[src/rtl/coeff_ctrl_pkg.sv]
// Shared types and constants for the biquad coefficient update controller:
// command codes, FSM states, slot map and reset coefficient values.
package coeff_ctrl_pkg;

  localparam int NUM_COEFF   = 10;
  localparam int COEFF_BYTES = 8;
  localparam int COEFF_W     = 64;

  typedef enum logic [7:0] {
    CMD_WRITE   = 8'h10,
    CMD_COMMIT  = 8'h20,
    CMD_DISCARD = 8'h30,
    CMD_CLR_ERR = 8'h40
  } cmd_e;

  typedef enum logic [1:0] {
    ST_IDLE     = 2'd0,
    ST_GET_IDX  = 2'd1,
    ST_GET_DATA = 2'd2,
    ST_DROP     = 2'd3
  } state_e;

  localparam int SLOT_HP_Y1 = 0;
  localparam int SLOT_HP_Y2 = 1;
  localparam int SLOT_HP_X0 = 2;
  localparam int SLOT_HP_X1 = 3;
  localparam int SLOT_HP_X2 = 4;
  localparam int SLOT_LP_Y1 = 5;
  localparam int SLOT_LP_Y2 = 6;
  localparam int SLOT_LP_X0 = 7;
  localparam int SLOT_LP_X1 = 8;
  localparam int SLOT_LP_X2 = 9;

  // 1.0 in Q2.62: feed-forward x0 taps pass the signal through after reset.
  localparam logic [COEFF_W-1:0] COEFF_ONE  = 64'h4000_0000_0000_0000;
  localparam logic [COEFF_W-1:0] COEFF_ZERO = 64'h0000_0000_0000_0000;

  function automatic logic [COEFF_W-1:0] reset_coeff(input int slot);
    if (slot == SLOT_HP_X0 || slot == SLOT_LP_X0) begin
      return COEFF_ONE;
    end else begin
      return COEFF_ZERO;
    end
  endfunction

endpackage

[src/rtl/coeff_bank.sv]
// Shadow and active coefficient storage: per-slot shadow writes, atomic
// shadow-to-active commit and active-to-shadow discard.
module coeff_bank #(
  parameter int NUM_COEFF = coeff_ctrl_pkg::NUM_COEFF,
  parameter int IDX_W     = 4
) (
  input  logic                        clk,
  input  logic                        reset,
  input  logic                        wr_en,
  input  logic [IDX_W-1:0]            wr_idx,
  input  logic [63:0]                 wr_data,
  input  logic                        commit,
  input  logic                        discard,
  output logic [NUM_COEFF-1:0][63:0]  active
);
  import coeff_ctrl_pkg::*;

  logic [NUM_COEFF-1:0][63:0] shadow_r;
  logic [NUM_COEFF-1:0][63:0] active_r;

  // Active set only ever changes as a whole on commit.
  always_ff @(posedge clk) begin
    if (reset) begin
      for (int i = 0; i < NUM_COEFF; i++) begin
        active_r[i] <= reset_coeff(i);
      end
    end else if (commit) begin
      active_r <= shadow_r;
    end else begin
      active_r <= active_r;
    end
  end

  // Shadow storage: discard restores the live set, otherwise single-slot writes.
  always_ff @(posedge clk) begin
    if (reset) begin
      for (int i = 0; i < NUM_COEFF; i++) begin
        shadow_r[i] <= reset_coeff(i);
      end
    end else if (discard) begin
      shadow_r <= active_r;
    end else begin
      for (int i = 0; i < NUM_COEFF; i++) begin
        if (wr_en && (wr_idx == IDX_W'(i))) begin
          shadow_r[i] <= wr_data;
        end else begin
          shadow_r[i] <= shadow_r[i];
        end
      end
    end
  end

  assign active = active_r;

endmodule

[src/rtl/coeff_update_ctrl.sv]
// SPI-fed coefficient update controller: parses command frames into shadow
// writes and applies committed sets on the next audio sample boundary.
module coeff_update_ctrl #(
  parameter int NUM_COEFF   = coeff_ctrl_pkg::NUM_COEFF,
  parameter int COEFF_BYTES = coeff_ctrl_pkg::COEFF_BYTES
) (
  input  logic               clk_48,
  input  logic               reset,
  input  logic               frame_start,
  input  logic [7:0]         rx_byte,
  input  logic               rx_valid,
  output logic               rx_ready,
  input  logic               sample_tick,
  output logic signed [63:0] hp_y1_coeff,
  output logic signed [63:0] hp_y2_coeff,
  output logic signed [63:0] hp_x0_coeff,
  output logic signed [63:0] hp_x1_coeff,
  output logic signed [63:0] hp_x2_coeff,
  output logic signed [63:0] lp_y1_coeff,
  output logic signed [63:0] lp_y2_coeff,
  output logic signed [63:0] lp_x0_coeff,
  output logic signed [63:0] lp_x1_coeff,
  output logic signed [63:0] lp_x2_coeff,
  output logic               commit_pending,
  output logic               commit_done,
  output logic               err_flag
);
  import coeff_ctrl_pkg::*;

  localparam int IDX_W = (NUM_COEFF > 1) ? $clog2(NUM_COEFF) : 1;
  localparam int CNT_W = (COEFF_BYTES > 1) ? $clog2(COEFF_BYTES) : 1;

  state_e           state_r, state_next_s, cur_state_s;
  logic [IDX_W-1:0] idx_r, idx_next_s;
  logic [CNT_W-1:0] cnt_r, cnt_next_s;
  logic [63:0]      asm_r, asm_next_s;
  logic             err_r, err_next_s;
  logic             pending_r, pending_next_s, pending_set_s;
  logic             done_r, ready_r;
  logic             accept_s, wr_en_s, commit_s, discard_s;
  logic [NUM_COEFF-1:0][63:0] active_s;

  assign accept_s = rx_valid && ready_r;
  assign commit_s = sample_tick && pending_r;

  // Frame parser; a frame_start restarts parsing with the current byte as command.
  always_comb begin
    state_next_s  = state_r;
    idx_next_s    = idx_r;
    cnt_next_s    = cnt_r;
    asm_next_s    = asm_r;
    err_next_s    = err_r;
    pending_set_s = 1'b0;
    wr_en_s       = 1'b0;
    discard_s     = 1'b0;
    cur_state_s   = frame_start ? ST_IDLE : state_r;
    state_next_s  = cur_state_s;
    if (frame_start) begin
      cnt_next_s = CNT_W'(0);
      asm_next_s = 64'd0;
    end else begin
      cnt_next_s = cnt_r;
    end
    if (accept_s) begin
      case (cur_state_s)
        ST_IDLE: begin
          case (rx_byte)
            CMD_WRITE:   state_next_s  = ST_GET_IDX;
            CMD_COMMIT:  pending_set_s = 1'b1;
            CMD_DISCARD: discard_s     = 1'b1;
            CMD_CLR_ERR: err_next_s    = 1'b0;
            default: begin
              err_next_s   = 1'b1;
              state_next_s = ST_DROP;
            end
          endcase
        end
        ST_GET_IDX: begin
          if (int'(rx_byte) < NUM_COEFF) begin
            idx_next_s   = rx_byte[IDX_W-1:0];
            cnt_next_s   = CNT_W'(0);
            asm_next_s   = 64'd0;
            state_next_s = ST_GET_DATA;
          end else begin
            err_next_s   = 1'b1;
            state_next_s = ST_DROP;
          end
        end
        ST_GET_DATA: begin
          asm_next_s = {asm_r[55:0], rx_byte};
          if (cnt_r == CNT_W'(COEFF_BYTES - 1)) begin
            wr_en_s      = 1'b1;
            cnt_next_s   = CNT_W'(0);
            state_next_s = ST_IDLE;
          end else begin
            cnt_next_s = cnt_r + CNT_W'(1);
          end
        end
        ST_DROP: state_next_s = ST_DROP;
        default: state_next_s = ST_IDLE;
      endcase
    end else begin
      state_next_s = cur_state_s;
    end
    if (pending_set_s) begin
      pending_next_s = 1'b1;
    end else if (commit_s) begin
      pending_next_s = 1'b0;
    end else begin
      pending_next_s = pending_r;
    end
  end

  // Control state and registered status outputs.
  always_ff @(posedge clk_48) begin
    if (reset) begin
      state_r   <= ST_IDLE;
      idx_r     <= IDX_W'(0);
      cnt_r     <= CNT_W'(0);
      asm_r     <= 64'd0;
      err_r     <= 1'b0;
      pending_r <= 1'b0;
      done_r    <= 1'b0;
      ready_r   <= 1'b1;
    end else begin
      state_r   <= state_next_s;
      idx_r     <= idx_next_s;
      cnt_r     <= cnt_next_s;
      asm_r     <= asm_next_s;
      err_r     <= err_next_s;
      pending_r <= pending_next_s;
      done_r    <= commit_s;
      ready_r   <= !pending_next_s;
    end
  end

  coeff_bank #(
    .NUM_COEFF (NUM_COEFF),
    .IDX_W     (IDX_W)
  ) u_bank (
    .clk     (clk_48),
    .reset   (reset),
    .wr_en   (wr_en_s),
    .wr_idx  (idx_r),
    .wr_data (asm_next_s),
    .commit  (commit_s),
    .discard (discard_s),
    .active  (active_s)
  );

  assign rx_ready       = ready_r;
  assign commit_pending = pending_r;
  assign commit_done    = done_r;
  assign err_flag       = err_r;

  assign hp_y1_coeff = active_s[SLOT_HP_Y1];
  assign hp_y2_coeff = active_s[SLOT_HP_Y2];
  assign hp_x0_coeff = active_s[SLOT_HP_X0];
  assign hp_x1_coeff = active_s[SLOT_HP_X1];
  assign hp_x2_coeff = active_s[SLOT_HP_X2];
  assign lp_y1_coeff = active_s[SLOT_LP_Y1];
  assign lp_y2_coeff = active_s[SLOT_LP_Y2];
  assign lp_x0_coeff = active_s[SLOT_LP_X0];
  assign lp_x1_coeff = active_s[SLOT_LP_X1];
  assign lp_x2_coeff = active_s[SLOT_LP_X2];

endmodule

[config.mk]
export PLATFORM = asap7
export DESIGN_NAME = coeff_update_ctrl
export DESIGN_NICKNAME = d
export VERILOG_FILES = /design/src/rtl/coeff_ctrl_pkg.sv /design/src/rtl/coeff_bank.sv /design/src/rtl/coeff_update_ctrl.sv
export SDC_FILE = /design/constraint.sdc
export NUM_CORES = 2
export LEC_CHECK = 0
export ABC_AREA = 1
export BUFFER_PORTS_ARGS = -buffer_cell BUFx2_ASAP7_75t_R
export CAP_MARGIN = 20
export CORE_ASPECT_RATIO = 1.5
export CORE_MARGIN = 1.2
export CORE_UTILIZATION = 65
export CORNER = TC
export CTS_CLUSTER_DIAMETER = 20
export DETAILED_ROUTE_END_ITERATION = 10
export PLACE_DENSITY = 0.88
export SLEW_MARGIN = 0
export SYNTH_ARGS = -nofsm -noshare
export SYNTH_HDL_FRONTEND = slang
export SYNTH_SLANG_ARGS = --single-unit
[constraint.sdc]
# times in ps, capacitances in fF
create_clock -name clk_48 -period 990 [get_ports clk_48]
set_clock_uncertainty 5 [all_clocks]
set_input_delay 49.5 -clock clk_48 [delete_from_list [all_inputs] [get_ports clk_48]]
set_output_delay 49.5 -clock clk_48 [all_outputs]
set_load 2 [all_outputs]
==> metrics.json <==
{
  "first_global_vias": 58220,
  "dieHeight_um": 49.54,
  "layout.core_utilization_pct": 69.37,
  "grtUsageTotal_pct": 17.37,
  "cts_tree": "done",
  "reg2reg_slack_ps": 176,
  "crit_path_max_incr_delay_ps": 103,
  "synth_top_area_cells": "DFFHQNx1_ASAP7_75t_R 41%, AOI21x1_ASAP7_75t_R 16%, OA21x2_ASAP7_75t_R 11%",
  "cts.reportedPaths.clkPinSlew_ps": 17,
  "timing.critical_path.arrival_ps": 876,
  "yosys_warning_total": 1,
  "pwr_density_cell_mw_per_mm2": 3011,
  "post-synth-top-area-fraction_pct": 41.09,
  "cts_htree_levels": 3,
  "synth_seq_cells": 1357,
  "route.vias.total": 66440,
  "num-nets-final": 7416,
  "worst_setup_path_end_kind": "flip-flop",
  "port_buffer_count": 656,
  "i_o_pins": 657,
  "post_synth.cell_area_avg_um2": 0.1338,
  "detail_route.vias_per_cell": 8.423,
  "post_synthesis_cells": 7195,
  "final_layout_size_suffix_gt1_share_pct": 27.19,
  "drt_iter0_markers": 1539,
  "setup_viol": 0,
  "final_hold_violations": 0,
  "slew_headroom_pct": -74.11,
  "netlist_area_um2": 962.9,
  "post_synth_most_frequent_cells": "1357 x DFFHQNx1_ASAP7_75t_R, 1290 x AOI21x1_ASAP7_75t_R, 1055 x INVx1_ASAP7_75t_R",
  "number_of_fill_cells_in_the_layout": 6812,
  "place.detailed.instances": 7749,
  "crit_fanout": 58,
  "final_period_demand_of_the_worst_path_ps": 813.7,
  "synth-seq-area-share_pct": 41.09,
  "netlist.top_cell.by_area": "DFFHQNx1_ASAP7_75t_R",
  "worstSkewPairLatency_ps": 94,
  "reg2reg_depth": 13,
  "min_period_over_period_pct": 82.20,
  "synth_top_flop_cell": "DFFHQNx1_ASAP7_75t_R",
  "fmaxAchievable_mhz": 1229,
  "crit_top_cell": "AOI21x1_ASAP7_75t_R",
  "root_buffer": "BUFx16f_ASAP7_75t_R",
  "p_leak_nw": 1025,
  "drv_slew": 525,
  "r2r_end": "u_bank.shadow_r[21]",
  "cts.repair.resized": 0,
  "synthDistinctLibCells": 26,
  "count_of_max_cap_constraint_violations": 0,
  "maximum_clock_insertion_buffer_count": 3,
  "violations_in_the_final_reports": "slew limit",
  "global_route.overflow_total": 0,
  "chipWidth_um": 33.83,
  "num_antenna_cells": 0,
  "worst_slew_pin_slew_ps": 557.1,
  "post_layout_nonfiller_instances": 7888,
  "outcome": "complete, but fails checks",
  "synthesis.nets": 7208,
  "routed_wl_um": 25100,
  "numCtsBuffers": 68,
  "start_util_pct": 65.33,
  "r2r_start": "rx_ready",
  "tritoncts_sinks": 1357,
  "fp.dieArea_mm2": 0.001676,
  "core_area_mm2": 0.001474,
  "async_flop_share_pct": 0,
  "setup.worst_path.class": "reg2reg",
  "remaining_drc_errors": 0,
  "critical_path.cell_chain": "INVx2 -> NAND2x2 -> BUFx3 -> NOR2x1 -> NAND2x1 -> INVx1 -> NAND2x2 -> INVx8 -> BUFx24 -> AOI21x1 -> BUFx3 -> AOI21x1 -> AOI21x1",
  "routed_wire_length_per_instance_um": 3.182,
  "endpoint": "u_bank.shadow_r[21]",
  "setup_tns_ps": 0,
  "globalplace.congestion": 0.5865,
  "cp_slowest_cell": "AOI21x1_ASAP7_75t_R",
  "dp.final_hpwl_um": 16070,
  "layout-area-overhead-vs-synth_pct": 6.183,
  "synth_most_common_cell": "DFFHQNx1_ASAP7_75t_R",
  "unrepaired_setup_endpoints_after_global_routing": "false",
  "drtPass1Iterations": 6,
  "critPathLaunch": "rx_ready",
  "maximum_number_of_pins_on_one_net_before_global_route_repair": 196,
  "drt.antenna.violating_nets": 0,
  "timing.critical_path.required_ps": 1053,
  "first_pass_grt_wire_length_um": 36090,
  "worst_hold_path_class": "in2reg",
  "num_rows": 174,
  "irDropWorstVdd_v": 0.002504,
  "critPathLaunchType": "flip-flop"
}
[layer usage]
layer | wire (µm) | global-route usage, % | vias to the layer above
M7 | 3 | 0 | -
M6 | 31 | 0 | 4
M5 | 775 | 3.720 | 20
M4 | 4174 | 5.621 | 530
M3 | 12240 | 35.21 | 5423
M2 | 7868 | 40.29 | 36750
M1 | - | - | 23710
[where the power goes]
group	internal [mW]	switching [mW]
combinational	0.0222	0.0598
sequential	1.62	0.00111
clock	0.797	0.574
[state kept, by name, indices dropped and copies added, names as in the netlist]
name             count
commit_pending       1
u_bank.shadow_r    640
state_r              2
cnt_r                3
err_flag             1
rx_ready             1
commit_done          1
asm_r               64
u_bank.active      640
idx_r                4
[stage by stage]
step / cell area (µm²) / worst slack, ps / total power, mW / hold WS, ps
after global routing: 1022 / 163.3 / 3.112 / 4.940
after detailed placement: 981.5 / 238.7 / 1.761 / 47.82
after CTS: 1019 / 232.6 / 3.071 / 0.9021
after global placement: 980.9 / 216.6 / 1.760 / 47.39
final: 1022 / 176.3 / 3.078 / 4.991
after floorplan: 962.9 / 640.9 / 1.756 / 46.38
[final cells by class]
class                      instances  area, µm²  area share (%)
clock buffer                     107      35.34           3.457
clock inverter                    12      1.575          0.1540
inverter                        1058      46.50           4.547
multi-input combinational       4126      464.7           45.44
sequential                      1357      395.7           38.70
tap                              436      12.71           1.243
timing repair buffer             792      65.99           6.454
[logic make-up after synthesis]
group           after synthesis  synth area share, %
compound gates             2658                29.85
buf+inv                    1712                10.66
simple gates               1468                18.40
flops                      1357                41.09
[cells in the final DEF, fill, tap and decap left out, types with 2 or more instances in the layout]
| cell type | instances |
|---|---|
| INVx5_ASAP7_75t_R | 2 |
| BUFx6f_ASAP7_75t_R | 27 |
| BUFx2_ASAP7_75t_R | 682 |
| INVx1_ASAP7_75t_R | 1053 |
| NAND2x2_ASAP7_75t_R | 3 |
| INVx8_ASAP7_75t_R | 2 |
| DFFHQNx1_ASAP7_75t_R | 1357 |
| BUFx16f_ASAP7_75t_R | 9 |
| NAND2x1_ASAP7_75t_R | 276 |
| NOR3x1_ASAP7_75t_R | 2 |
| AND3x1_ASAP7_75t_R | 4 |
| NOR2x2_ASAP7_75t_R | 2 |
| NAND3x1_ASAP7_75t_R | 644 |
| AND2x2_ASAP7_75t_R | 69 |
| INVx3_ASAP7_75t_R | 6 |
| INVx4_ASAP7_75t_R | 2 |
| BUFx3_ASAP7_75t_R | 71 |
| INVx2_ASAP7_75t_R | 2 |
| BUFx10_ASAP7_75t_R | 26 |
| BUFx24_ASAP7_75t_R | 73 |
| OA21x2_ASAP7_75t_R | 1024 |
| OA211x2_ASAP7_75t_R | 5 |
| OAI21x1_ASAP7_75t_R | 75 |
| BUFx4f_ASAP7_75t_R | 10 |
| OR3x1_ASAP7_75t_R | 58 |
| NOR3x2_ASAP7_75t_R | 6 |
| AO21x1_ASAP7_75t_R | 264 |
| NOR2x1_ASAP7_75t_R | 402 |
| AOI21x1_ASAP7_75t_R | 1290 |
[critical path: cells and delay by family, from the launching register on]
kind,cells,cell delay [ps]
flip-flops,1,61
buffers and inverters,6,321
AND/OR/NAND/NOR,4,155
AO/OA/AOI/OAI,3,144
[how the worst min path moves through the flow]
stage / cells past startpoint / end / slack [ps] / start
3_3_place_gp: 1 / u_bank.active[458] / 47 / u_bank.active[458]
5_1_grt: 3 / idx_r[3] / 5 / rx_byte[3]
4_1_cts: 3 / idx_r[3] / 0.9 / rx_byte[3]
3_5_place_dp: 1 / u_bank.active[294] / 48 / u_bank.active[294]
6_report: 3 / u_bank.shadow_r[432] / 5 / reset
2_1_floorplan: 1 / u_bank.active[256] / 46 / u_bank.active[256]
[what timing repair did]
item | CTS | global route
hold endpoints to repair | 34 | 0
hold buffers | 13 | 0
setup buffers | 0 | 0
(Power assumes the default switching activity.)
